File: config.mk
export PLATFORM = asap7
export DESIGN_NAME = mux_tree_pipe
export DESIGN_NICKNAME = d
export VERILOG_FILES = /design/src/rtl/mux_pkg.sv /design/src/rtl/mux_tree_stage.sv /design/src/rtl/mux_tree_pipe.sv
export SDC_FILE = /design/constraint.sdc
export NUM_CORES = 1
export LEC_CHECK = 0
export BUFFER_PORTS_ARGS = -buffer_cell BUFx4_ASAP7_75t_R
export CAP_MARGIN = 20
export CORE_AREA = 1 1 17.7 17.9
export CORNER = WC
export DETAILED_ROUTE_END_ITERATION = 10
export DIE_AREA = 0 0 18.7 18.9
export PLACE_DENSITY = 0.83
export SLEW_MARGIN = 15
export SYNTH_ARGS = -nofsm -noshare
export SYNTH_HDL_FRONTEND = slang
export SYNTH_SLANG_ARGS = --single-unit
File: constraint.sdc
# times in ps, capacitances in fF
create_clock -name clk -period 820 [get_ports clk]
set_input_delay 246 -clock clk [delete_from_list [all_inputs] [get_ports clk]]
set_output_delay 246 -clock clk [all_outputs]
set_load 0.5 [all_outputs]
File: src/rtl/mux_pkg.sv
// Shared types, constants and elaboration-time helpers for the pipelined mux tree.
package mux_pkg;

    localparam int SB_SEL_W       = 32;
    localparam int MUX_RESET_DATA = 0;

    // Sideband carried alongside each tree level's data.
    typedef struct packed {
        logic                valid;
        logic [SB_SEL_W-1:0] sel;
        logic                err;
    } stage_sb_t;

    function automatic int mux_clog2(input int n);
        int r;
        r = 0;
        while ((1 << r) < n) r++;
        return r;
    endfunction

    function automatic int mux_clog_radix(input int n, input int radix);
        int     l;
        longint p;
        l = 0;
        p = 1;
        while (p < longint'(n)) begin
            p = p * longint'(radix);
            l++;
        end
        return l;
    endfunction

    function automatic int mux_pow(input int b, input int e);
        int r;
        r = 1;
        for (int i = 0; i < e; i++) r = r * b;
        return r;
    endfunction

endpackage

File: src/rtl/mux_tree_stage.sv
// One tree level: GROUPS independent RADIX:1 selects, registered with an adv enable.
module mux_tree_stage
    import mux_pkg::*;
#(
    parameter int DATA_W = 8,
    parameter int RADIX  = 8,
    parameter int GROUPS = 1,
    parameter int LEVEL  = 0
) (
    input  logic                          clk,
    input  logic                          rst,
    input  logic                          adv,
    input  logic [GROUPS*RADIX*DATA_W-1:0] in_data,
    input  stage_sb_t                     in_sb,
    output logic [GROUPS*DATA_W-1:0]       out_data,
    output stage_sb_t                     out_sb
);

    localparam int DIG_W = mux_clog2(RADIX);

    logic [DIG_W-1:0]         digit;
    logic [GROUPS*DATA_W-1:0] sel_data;

    assign digit = in_sb.sel[LEVEL*DIG_W +: DIG_W];

    // Bubbles and out-of-range requests propagate zero data.
    always_comb begin
        // NOTE: default assigned first so no path leaves sel_data unassigned (no latch).
        sel_data = '0;
        if (in_sb.valid && !in_sb.err) begin
            for (int g = 0; g < GROUPS; g++)
                sel_data[g*DATA_W +: DATA_W] = in_data[(g*RADIX + int'(digit))*DATA_W +: DATA_W];
        end
    end

    // NOTE: sequential state uses non-blocking assignments; data is reset too so outputs are defined.
    always_ff @(posedge clk or posedge rst) begin
        if (rst) begin
            out_data <= (GROUPS*DATA_W)'(MUX_RESET_DATA);
            out_sb   <= '0;
        end else if (adv) begin
            out_data <= sel_data;
            out_sb   <= in_sb;
        end
    end

endmodule

File: src/rtl/mux_tree_pipe.sv
// Pipelined N:1 radix-R selector tree with valid/ready flow control.
// Optional MUX_SCAN_EN adds a scan_en port and an auto-incrementing select counter.
module mux_tree_pipe
    import mux_pkg::*;
#(
    parameter int DATA_W = 8,
    parameter int NUM_IN = 64,
    parameter int RADIX  = 8,
    parameter int SEL_W  = mux_clog2(NUM_IN),
    parameter int LEVELS = mux_clog_radix(NUM_IN, RADIX)
) (
    input  logic                     clk,
    input  logic                     rst,
`ifdef MUX_SCAN_EN
    input  logic                     scan_en,
`endif
    input  logic [NUM_IN*DATA_W-1:0] in_data,
    input  logic [SEL_W-1:0]         in_sel,
    input  logic                     in_valid,
    output logic                     in_ready,
    output logic [DATA_W-1:0]        out_data,
    output logic [SEL_W-1:0]         out_sel,
    output logic                     out_err,
    output logic                     out_valid,
    input  logic                     out_ready
);

    localparam int PAD_IN = mux_pow(RADIX, LEVELS);
    localparam int PAD_W  = PAD_IN * DATA_W;

    logic             adv;
    logic [SEL_W-1:0] sel_eff;
    logic             sel_err;

    logic [PAD_W-1:0] lvl_data [0:LEVELS];
    stage_sb_t        lvl_sb   [0:LEVELS];

    // Whole pipe moves in lockstep: no bubble collapsing.
    assign adv      = !out_valid || out_ready;
    assign in_ready = adv;

`ifdef MUX_SCAN_EN
    logic [SEL_W-1:0] scan_cnt;

    always_ff @(posedge clk or posedge rst) begin
        if (rst)
            scan_cnt <= '0;
        else if (scan_en && in_valid && adv)
            scan_cnt <= (scan_cnt == SEL_W'(NUM_IN - 1)) ? '0 : scan_cnt + 1'b1;
    end

    assign sel_eff = scan_en ? scan_cnt : in_sel;
`else
    assign sel_eff = in_sel;
`endif

    assign sel_err = {1'b0, sel_eff} >= (SEL_W+1)'(NUM_IN);

    // Stage 0 only loads when adv is high, so in_valid there equals an accept.
    assign lvl_sb[0]   = '{valid: in_valid, sel: SB_SEL_W'(sel_eff), err: sel_err};
    assign lvl_data[0] = PAD_W'(in_data);

    for (genvar l = 0; l < LEVELS; l++) begin : g_lvl
        localparam int GROUPS = mux_pow(RADIX, LEVELS - 1 - l);
        localparam int IN_W   = GROUPS * RADIX * DATA_W;
        localparam int OUT_W  = GROUPS * DATA_W;

        mux_tree_stage #(
            .DATA_W (DATA_W),
            .RADIX  (RADIX),
            .GROUPS (GROUPS),
            .LEVEL  (l)
        ) u_stage (
            .clk      (clk),
            .rst      (rst),
            .adv      (adv),
            .in_data  (lvl_data[l][IN_W-1:0]),
            .in_sb    (lvl_sb[l]),
            .out_data (lvl_data[l+1][OUT_W-1:0]),
            .out_sb   (lvl_sb[l+1])
        );

        assign lvl_data[l+1][PAD_W-1:OUT_W] = '0;
    end

    assign out_data  = lvl_data[LEVELS][DATA_W-1:0];
    assign out_sel   = lvl_sb[LEVELS].sel[SEL_W-1:0];
    assign out_err   = lvl_sb[LEVELS].err;
    assign out_valid = lvl_sb[LEVELS].valid;

endmodule

==> results of run 1 <==
layer usage:
metal / global-route usage, % / wire length, um
M2: 33.2 / 1430
M3: 26.9 / 1950
M4: 8.32 / 738
M5: 11.3 / 587
M6: 0 / 0
M7: 0.110 / 4
placed cells by master (no fill, tap or decap), types with 6 or more instances in the layout:
cell type,n
BUFx4,545
OR2x2,190
OAI21x1,128
AO21x1,87
AND2x2,86
DFFASRHQNx1,86
TIEHIx1,86
OA211x2,82
AOI211x1,63
AO221x1,63
OAI22x1,63
INVx1,36
NAND2x1,26
OR3x1,9
AO32x1,9
AOI22x1,8
BUFx3,7
OA21x2,6
BUFx6f,6
cell families (layout without fill, tap and decap cells):
| family | after synthesis | count (layout) | synth area share (%) |
|---|---|---|---|
| AND/OR/NAND/NOR | 318 | 318 | 20.3 |
| AO/OA/AOI/OAI | 509 | 509 | 46.8 |
| buffers and inverters | 165 | 615 | 9.12 |
| other | 2 | 87 | 0.0636 |
| flip-flops | 86 | 86 | 23.7 |
power by group through the flow:
stage | clock (uW) | sequential [uW] | combinational (uW)
global placement | 0 | 108 | 188
global route | 61.3 | 106 | 198
floorplan | 0 | 105 | 123
CTS | 58.2 | 106 | 190
detailed placement | 0 | 108 | 189
finish | 58.4 | 106 | 190
state kept, by name, summed over array words and instances, names as in the netlist:
name                    count
g_lvl.u_stage.out_data     72
g_lvl.u_stage.out_sb       14
how the worst max path moves through the flow:
stage          startpoint                                        to  slack (ps)  depth (start not counted)
6_report        out_ready                                  in_ready         123                          4
4_1_cts         out_ready                                  in_ready         128                          4
2_1_floorplan         rst  g_lvl[0].u_stage.out_data[0]$_DFFE_PP0P_         175                          1
5_1_grt         out_ready                                  in_ready         118                          4
3_5_place_dp    out_ready                                  in_ready         128                          4
3_3_place_gp    out_ready                                  in_ready         128                          4
worst register-to-register path: cells and delay by family, from the launching register on:
| family | cells | stage delay (ps) |
|---|---|---|
| AOI/OAI and AO/OA | 2 | 162 |
| DFF | 1 | 114 |
| and+or+nand+nor | 1 | 65 |
| buffers and inverters | 2 | 159 |
cell type report:
| cell class | instances | area, sq um |
|---|---|---|
| multi-input cells | 827 | 92.3 |
| fillers | 1619 | 85.1 |
| repair buffers | 559 | 57.2 |
| flip-flops and latches | 86 | 32.6 |
| tie cells | 87 | 3.81 |
| well taps | 124 | 3.62 |
| inverters | 40 | 2.03 |
| clock buffers | 9 | 0.919 |
| clock inverters | 7 | 0.919 |
stage by stage:
stage	cells	setup WS [ps]	instance area (sq um)	utilization, %	hold WS [ps]
final	1739	123	193	69.4	80.9
after CTS	1739	128	193	69.4	80.7
after detailed placement	1723	128	192	68.8	81.8
after global routing	1739	118	193	69.4	81.9
after floorplan	1165	175	141	-	77.6
after global placement	1723	128	192	68.8	81.1
==> run metrics, run 1 <==
status=completed; Synth top area share=23.7%; total negative slack=0 ps; Tmin final=697 ps; Netlist cell types=27; H-tree depth=3; Post-Synthesis Cells=1080; Die W=18.7 um; crit-path max cell delay=56 ps; Num CTS Buffers=9; share of cells above drive strength 1=58.5%; final hold vios=0; crit path cell chain=BUFx4 -> NOR2x2 -> INVx5 -> BUFx4; Synth Flop Type=DFFASRHQNx1; largest net degree at the start of global routing=93; grt total ovfl=0; hold_buf cts=0; clock sinks=86; largest area contributor in the netlist=DFFASRHQNx1; RSZ-0062 raised after global routing=false; root buf cell=BUFx4; most numerous cell in the Yosys netlist=OR2x2; Final Setup Violations=0; post-synthesis cell area=about 140 sq um; Synth top cells by count=190 x OR2x2, 128 x OAI21x1, 87 x AO21x1; worst flop-to-flop path endpoint=g_lvl[0].u_stage.out_data[35]$_DFFE_PP0P_; Hold/Removal Path Class=reg2reg; cell mode on critical path=BUFx4; Die H=18.9 um; PostCTS Resize Cnt=0; area growth from synthesis to layout=40.6%; Longest Clk Path Bufs=2; Synth area leaders=DFFASRHQNx1 24%, OR2x2 12%, OAI21x1 11%; Required @ worst endpoint=574 ps; first-pass GRT wire length=7010 um; CP Class=in2out; transition time of the tightest slew-check pin=259 ps; Clk pwr share=16.5%; Data arrival, critical path=451 ps; delay-heaviest family, CP=buffers and inverters; Seq cells post-synth=86; DRT Wirelength=4710 um; internal power=~220 uW; Initial Util=49.4%; DIE AREA=353 sq um; # diodes=0; LEAKAGE=2.15 uW; CTS tree=built; Peak Freq=1.44 GHz; Hold Path Depth=1; Final period util=84.9%; Max Cap Violations=0; critical path's slowest cell=BUFx4; Worst Path Buf+Inv=3; Worst-Skew Late Latency=slightly above 100 ps; IO buf count=about 540; Setup Skew=slightly above 8 ps; cell area power density=between 1500 and 2000 nW/um^2; Seq/Total Area, Yosys=23.7%; Initial DRC Count=415; num ports=539; Setup Buffers After CTS=0; 1st-pass router iterations=4; Slew HR=19.1%; vias in the first global route=12900; reg2reg start=g_lvl[1].u_stage.out_sb[33]$_DFFE_PP0P_; R2R cell count=5; Vias/cell=7.78; row count=between 60 and 70; worst-case vdd ir drop=approximately 1.7 mV; CP Launch Type=primary input; sw power=approximately 130 uW; CTS clk-pin slew, worst paths=43 ps; Total Power=355 uW; Max FO, Critical Path=17; HP Start=g_lvl[0].u_stage.out_data[1]$_DFFE_PP0P_; gpl congestion=about 0.60; Ys Warns=1; Wirelength per Cell=around 2.7 um; GRT Util Overall=15.9%; Vias=13500; post-DP HPWL=3820 um; Post-route DRC=0; Syn Area/Cell=0.127 sq um; Worst Hold Endpoint=g_lvl[0].u_stage.out_data[1]$_DFFE_PP0P_; FF-to-FF setup slack=312 ps; Core Region=between 200 and 300 sq um; Antenna Nets Post-Route=0; Async SR Flop Fraction=100%; Net Sw Frac=a little over a third; Slew Viols, Final=0; Logic pwr share=53.7%; sequential share of power=~30%; Crit. End Element=primary output; Final nets=2132
(Power assumes the default switching activity.)
==> inputs of run 2 (changes only) <==
--- a/config.mk
+++ b/config.mk
@@ -5,13 +5,13 @@
 export SDC_FILE = /design/constraint.sdc
 export NUM_CORES = 1
 export LEC_CHECK = 0
+export ABC_AREA = 1
 export BUFFER_PORTS_ARGS = -buffer_cell BUFx4_ASAP7_75t_R
 export CAP_MARGIN = 20
-export CORE_AREA = 1 1 17.7 17.9
+export CORE_UTILIZATION = 46
 export CORNER = WC
 export DETAILED_ROUTE_END_ITERATION = 10
-export DIE_AREA = 0 0 18.7 18.9
-export PLACE_DENSITY = 0.83
+export PLACE_DENSITY = 0.78
 export SLEW_MARGIN = 15
 export SYNTH_ARGS = -nofsm -noshare
 export SYNTH_HDL_FRONTEND = slang
==> constraint.sdc (replaced) <==
# times in ps, capacitances in fF
create_clock -name clk -period 590 [get_ports clk]
set_input_delay 177 -clock clk [delete_from_list [all_inputs] [get_ports clk]]
set_output_delay 177 -clock clk [all_outputs]
set_load 0.5 [all_outputs]
==> run 2 against run 1 <==
Net effect: register-to-register slack worse by 160 ps; routed wire length increased by 6.7%; critical path type is now reg2out; power up 51%; utilization decreased by 6.2 points; hold slack improved by 6.1 ps.
==> run metrics, run 2 <==
delay-heaviest family, CP=flip-flops; Final nets=2476 (+16%); worst-case vdd ir drop=1.13 mV (-34%); Initial Util=46.6% (-2.8 points); crit path cell chain=NOR2x2 -> INVx2 -> BUFx4; transition time of the tightest slew-check pin=268 ps (+8.98 ps); PostCTS Resize Cnt=0 (unchanged); row count=69 (+11%); # diodes=0 (unchanged); 1st-pass router iterations=4 (unchanged); CP Class=reg2out; Post-route DRC=0 (unchanged); largest area contributor in the netlist=OAI21x1; Netlist cell types=22 (-19%); share of cells above drive strength 1=36.1% (-22 points); H-tree depth=3 (unchanged); IO buf count=537 (unchanged); Slew HR=16.3% (-2.8 points); GRT Util Overall=13.9% (-2.0 points); Max FO, Critical Path=3 (-14); Seq cells post-synth=86 (unchanged); most frequent cells in the layout=543 x BUFx4, 504 x OAI21x1, 169 x NOR2x1; CTS clk-pin slew, worst paths=49 ps (+6 ps); post-synthesis cell area=163 sq um (+18%); Data arrival, critical path=327 ps (-123 ps); CP Launch Type=flip-flop; Final Setup Violations=0 (unchanged); Regs by FF count=g_lvl.u_stage.out_data x72, g_lvl.u_stage.out_sb x14; Hold/Removal Path Class=reg2reg; Setup Skew=9.34 ps (+1.12 ps); Wirelength per Cell=2.39 um (-12%); num ports=539 (unchanged); Cells after DPL=2079 (+21%); largest reg by FF count=g_lvl.u_stage.out_data; Synth area leaders=OAI21x1 36%, DFFASRHQNx1 20%, AOI21x1 9.2%; Antenna Nets Post-Route=0 (unchanged); clock sinks=86 (unchanged); Ys Warns=1 (unchanged); first-pass GRT wire length=7640 um (+8.9%); Final period util=85.4%; Die H=20.8 um (+10%); Synth Flop Type=DFFASRHQNx1; RSZ-0062 raised after global routing=false; Synth top area share=36.1% (+12 points); Longest Clk Path Bufs=2 (unchanged); Worst-Skew Late Latency=99 ps (-2 ps); Post-Synthesis Cells=1393 (+29%); LEAKAGE=2.36 uW (+9.7%); Die W=20.8 um (+11%); Peak Freq=1.98 GHz; crit-path max cell delay=119 ps (+63 ps); area growth from synthesis to layout=35.7%; Vias=14900 (+10%); status=completed; Slew Viols, Final=0 (unchanged); Num CTS Buffers=9 (unchanged); Seq/Total Area, Yosys=20.0% (-3.7 points); largest net degree at the start of global routing=66 (-29%); Max Cap Violations=0 (unchanged); Required @ worst endpoint=413 ps (-161 ps); cell area power density=2430 nW/um^2 (+32%); CTS tree=built; Synth top cells by count=504 x OAI21x1, 169 x NOR2x1, 128 x AOI21x1; DRT Wirelength=5020 um (+6.7%); Setup Buffers After CTS=0 (unchanged); final hold vios=0 (unchanged); total negative slack=0 ps (unchanged); grt total ovfl=0 (unchanged); Vias/cell=7.12 (-8.5%); most numerous cell in the Yosys netlist=OAI21x1; Async SR Flop Fraction=100% (unchanged); Crit. End Element=primary output; Core Region=349 sq um (+25%); critical path's slowest cell=DFFASRHQNx1; Syn Area/Cell=0.117 sq um (-8.3%); Initial DRC Count=284 (-32%); vias in the first global route=14500 (+12%); root buf cell=BUFx4; Tmin final=504 ps; fin cells=2097 (+21%); hold_buf cts=0 (unchanged); Worst Path Buf+Inv=2 (-1); fill cell count=1985 (+23%); Largest register FFs=72 (unchanged); DIE AREA=433 sq um (+22%); gpl congestion=0.602 (+0.28%); commonest non-fill, non-tap cell in the layout=BUFx4; post-DP HPWL=4140 um (+8.4%)
-- run 2: worst reg2reg max path, stage by stage, from the launching register on --
cell	delay (ps)
DFFASRHQNx1	119
NOR2x2	37
BUFx6f	68
NOR2x2	119
OAI21x1	37
OAI21x1	23
-- run 2: layout make-up --
class | count | area, sq um | share of cell area, %
Multi-Input combinational cell | 1045 | 111 | 50.2
Timing Repair Buffer | 597 | 61.2 | 27.7
Sequential cell | 86 | 32.6 | 14.8
Inverter | 128 | 5.99 | 2.71
Tap cell | 138 | 4.02 | 1.82
Tie cell | 87 | 3.81 | 1.72
Clock inverter | 7 | 1.43 | 0.647
Clock buffer | 9 | 0.919 | 0.416
-- run 2: final timing paths --
check                                                              from                                         to  slack (ps)  cells past startpoint
worst min-delay path            g_lvl[0].u_stage.out_sb[33]$_DFFE_PP0P_    g_lvl[1].u_stage.out_sb[33]$_DFFE_PP0P_          87                      1
max in group asynchronous                                           rst  g_lvl[0].u_stage.out_data[13]$_DFFE_PP0P_         322                      3
worst max-delay path            g_lvl[1].u_stage.out_sb[33]$_DFFE_PP0P_                                   in_ready          86                      3
worst min register to register  g_lvl[0].u_stage.out_sb[33]$_DFFE_PP0P_    g_lvl[1].u_stage.out_sb[33]$_DFFE_PP0P_          87                      1
min in group asynchronous                                           rst  g_lvl[0].u_stage.out_data[43]$_DFFE_PP0P_         121                      2
worst max register to register  g_lvl[1].u_stage.out_sb[33]$_DFFE_PP0P_   g_lvl[1].u_stage.out_data[3]$_DFFE_PP0P_         156                      5
-- run 2: cell families (layout without fill, tap and decap cells) --
kind of cell / Yosys count / after routing / share of synthesized area, %
simple gates: 328 / 328 / 17.7
compound gates: 717 / 717 / 50.3
flops: 86 / 86 / 20.0
other cells: 2 / 87 / 0.0538
buf+inv: 260 / 741 / 11.9
-- run 2: metal layers --
layer  vias to the layer above  share of wire [%]  track usage (%)  wire, um
M6                           0                  0                0         0
M7                           -                  0                0         0
M5                           0                7.1             5.67       354
M1                        5704                  -                -         -
M2                        7798                 34             29.5      1700
M4                         320                 14             6.66       684
M3                        1112                 45             26.4      2280
-- run 2: report_power, final --
part | internal (uW) | switching (uW) | total (uW)
sequential | 128 | 9.57 | 137
clock | 28.9 | 56.2 | 85.2
combinational | 149 | 162 | 313
total | 306 | 228 | 536
-- run 2: stage by stage --
stage                     setup WS [ps]  hold slack [ps]  total power [uW]  area [sq um]  util (%)
after global placement             81.9             98.0               451           218      62.5
final                              85.9             87.0               536           221      63.2
after global routing               71.1             91.9               558           221      63.2
after floorplan                    13.8             93.6               349           166         -
after CTS                          1.71             87.4               537           221      63.2
after detailed placement           72.4             98.1               454           218      62.5
==> inputs of run 3 (changes only) <==
--- a/config.mk
+++ b/config.mk
@@ -8,11 +8,14 @@
 export ABC_AREA = 1
 export BUFFER_PORTS_ARGS = -buffer_cell BUFx4_ASAP7_75t_R
 export CAP_MARGIN = 20
-export CORE_UTILIZATION = 46
+export CORE_UTILIZATION = 49
 export CORNER = WC
+export CTS_CLUSTER_SIZE = 25
 export DETAILED_ROUTE_END_ITERATION = 10
-export PLACE_DENSITY = 0.78
+export PLACE_DENSITY = 0.79
 export SLEW_MARGIN = 15
 export SYNTH_ARGS = -nofsm -noshare
 export SYNTH_HDL_FRONTEND = slang
+export SYNTH_HIERARCHICAL = 1
+export SYNTH_MINIMUM_KEEP_SIZE = 0
 export SYNTH_SLANG_ARGS = --single-unit
==> run 3 against run 2 <==
Net effect: maximum frequency rose by 0.48%; critical endpoint unchanged; cell count rose by 6.0%; sequential cell count rose by 2; highest routed layer unchanged; critical path depth did not move; die area rose by 2.8%; first-iteration DRC count fell by 35%; global-route usage barely moved; setup slack improved by 2.4 ps; utilization rose by 0.70 points.
==> run metrics, run 3 <==
status=completed; Initial Util=49.6% (+3.0 points); Ys Warns=34 (+33); most frequent cells in the layout=568 x OAI21x1, 544 x BUFx4, 225 x INVx1, 225 x NOR2x1, 144 x AOI21x1; IO buf count=538 (+0.19%); reg2reg start=g_lvl[1].u_stage/out_sb[33]$_DFFE_PP0P_; placed inst area=228 sq um (+4.4%); critical path's slowest cell=DFFASRHQNx1; CTS clk-pin slew, worst paths=51 ps (+2 ps); RSZ-0062 raised after global routing=false; Total Power=537 uW (+0.27%); Antenna Nets Post-Route=0 (unchanged); row count=70 (+1.4%); Vias=15400 (+3.2%); Slew HR=29.5% (+13 points); Post-route DRC=0 (unchanged); final hold vios=0 (unchanged); worst-case vdd ir drop=1.03 mV (-8.5%); commonest non-fill, non-tap cell in the layout=OAI21x1; vias in the first global route=15000 (+3.5%); Largest register FFs=72 (unchanged); first-pass GRT wire length=7950 um (+4.1%); Peak Freq=1.99 GHz (+0.48%); post-synthesis cell area=179 sq um (+9.8%); Setup Skew=9.41 ps (+0.0707 ps); 1st-pass router iterations=4 (unchanged); Tmin final=502 ps (-2.42 ps); LEAKAGE=2.46 uW (+4.4%); Crit. End Element=primary output; Post-Layout Inst Area=230 sq um (+4.3%); GRT Util Overall=13.9% (+0.048 points); clock sinks=88 (+2.3%); largest net degree at the start of global routing=57 (-14%); Num CTS Buffers=9 (unchanged); # diodes=0 (unchanged); post-DP HPWL=4340 um (+4.7%); Setup Buffers After CTS=0 (unchanged); Hold Path Depth=3 (+2); Worst-Skew Late Latency=101 ps (+2 ps); cell area power density=2330 nW/um^2 (-3.9%); DRT Wirelength=5130 um (+2.2%); Final Setup Violations=0 (unchanged); Vias/cell=6.93 (-2.7%); crit-path max cell delay=108 ps (-11 ps); worst flop-to-flop path endpoint=g_lvl[1].u_stage/out_data[4]$_DFFE_PP0P_; FF-to-FF setup slack=132 ps (-23 ps); CP Launch Type=flip-flop; Regs by FF count=g_lvl.u_stage/out_data x72, g_lvl.u_stage/out_sb x16; HP Start=g_lvl[0].u_stage/out_data[61]$_DFFE_PP0P_; Slew Viols, Final=0 (unchanged); Hold/Removal Path Class=reg2reg; Data arrival, critical path=325 ps (-2 ps); Die H=21.1 um (+1.4%); Worst Hold Endpoint=g_lvl[0].u_stage/out_data[61]$_DFFE_PP0P_; H-tree depth=3 (unchanged); Core Region=360 sq um (+3.2%); Longest Clk Path Bufs=2 (unchanged); DIE AREA=445 sq um (+2.8%); gpl congestion=0.574 (-4.7%); Final nets=2600 (+5.0%); hold_buf cts=0 (unchanged); Wirelength per Cell=2.31 um (-3.6%); area growth from synthesis to layout=29.0%; CTS tree=built; PostCTS Resize Cnt=0 (unchanged); Final period util=85.0% (-0.41 points); total negative slack=0 ps (unchanged); Initial DRC Count=184 (-35%); transition time of the tightest slew-check pin=225 ps (-42.3 ps); Max FO, Critical Path=5 (+2); root buf cell=BUFx4; Max Cap Violations=0 (unchanged); num ports=539 (unchanged); share of cells above drive strength 1=31.0% (-5.1 points); R2R cell count=6 (+1); CP Class=reg2out; crit path cell chain=INVx1 -> NAND2x2 -> BUFx4; largest reg by FF count=g_lvl.u_stage/out_data; Post-Synthesis Cells=1513 (+8.6%); Required @ worst endpoint=413 ps (about the same); grt total ovfl=0 (unchanged); Die W=21.1 um (+1.4%); Syn Area/Cell=0.118 sq um (+1.1%)
run 3: cell types whose count changed in the layout (fill, tap and decap cells not counted), sizes merged, moves of 8 or more:
cell,previous run,this run
AND2,84,0
AO21,77,16
AOI21,128,144
AOI211,8,0
BUF,606,614
INV,132,241
NAND2,49,81
NOR2,171,228
OAI21,504,568
OR3,24,0
run 3: layer usage:
layer  routed length (um)  up-vias  GRT usage (%)
M4                    649      341           5.92
M3                   2260     1079           25.1
M2                   1800     8053           30.8
M1                      -     5938              -
M5                    425        0           7.06
M7                      0        -              0
M6                      0        0              0
run 3: area by class of cell:
cell class	instances	area, sq um
Fill cell	2013	130
Multi-Input combinational cell	1047	113
Timing Repair Buffer	605	62.8
Sequential cell	88	33.4
Inverter	237	11.0
Tap cell	140	4.08
Tie cell	90	3.94
Clock inverter	7	1.47
Clock buffer	9	0.919
run 3: metrics by stage:
step | setup WS [ps] | hold slack, ps | utilization (%) | cells
final | 88.3 | 99.6 | 63.9 | 2223
after global routing | 72.8 | 103 | 63.9 | 2223
after CTS | 84.0 | 101 | 63.9 | 2223
after detailed placement | 57.4 | 101 | 63.3 | 2207
after global placement | 58.0 | 100 | 63.3 | 2207
after floorplan | 83.4 | 95.9 | - | 1600
run 3: how the worst max path moves through the flow:
stage | start | endpoint | slack [ps] | depth (start not counted)
after detailed placement | out_ready | g_lvl[1].u_stage/out_data[6]$_DFFE_PP0P_ | 57 | 7
after global placement | out_ready | g_lvl[1].u_stage/out_data[0]$_DFFE_PP0P_ | 58 | 7
after CTS | g_lvl[1].u_stage/out_sb[33]$_DFFE_PP0P_ | in_ready | 84 | 3
final | g_lvl[1].u_stage/out_sb[33]$_DFFE_PP0P_ | in_ready | 88 | 3
after floorplan | rst | g_lvl[0].u_stage/out_data[0]$_DFFE_PP0P_ | 83 | 1
after global routing | g_lvl[1].u_stage/out_sb[33]$_DFFE_PP0P_ | in_ready | 73 | 3
run 3: where the power goes:
group	switching, uW	internal [uW]	total (uW)
clock network	60.0	29.5	89.5
logic	175	145	322
registers	7.00	119	126
total	242	293	537
run 3: worst max-delay path: cells and delay by family (launching register included):
kind | cells | cell delay (ps)
simple gates | 1 | 30
flops | 1 | 108
buf+inv | 2 | 88
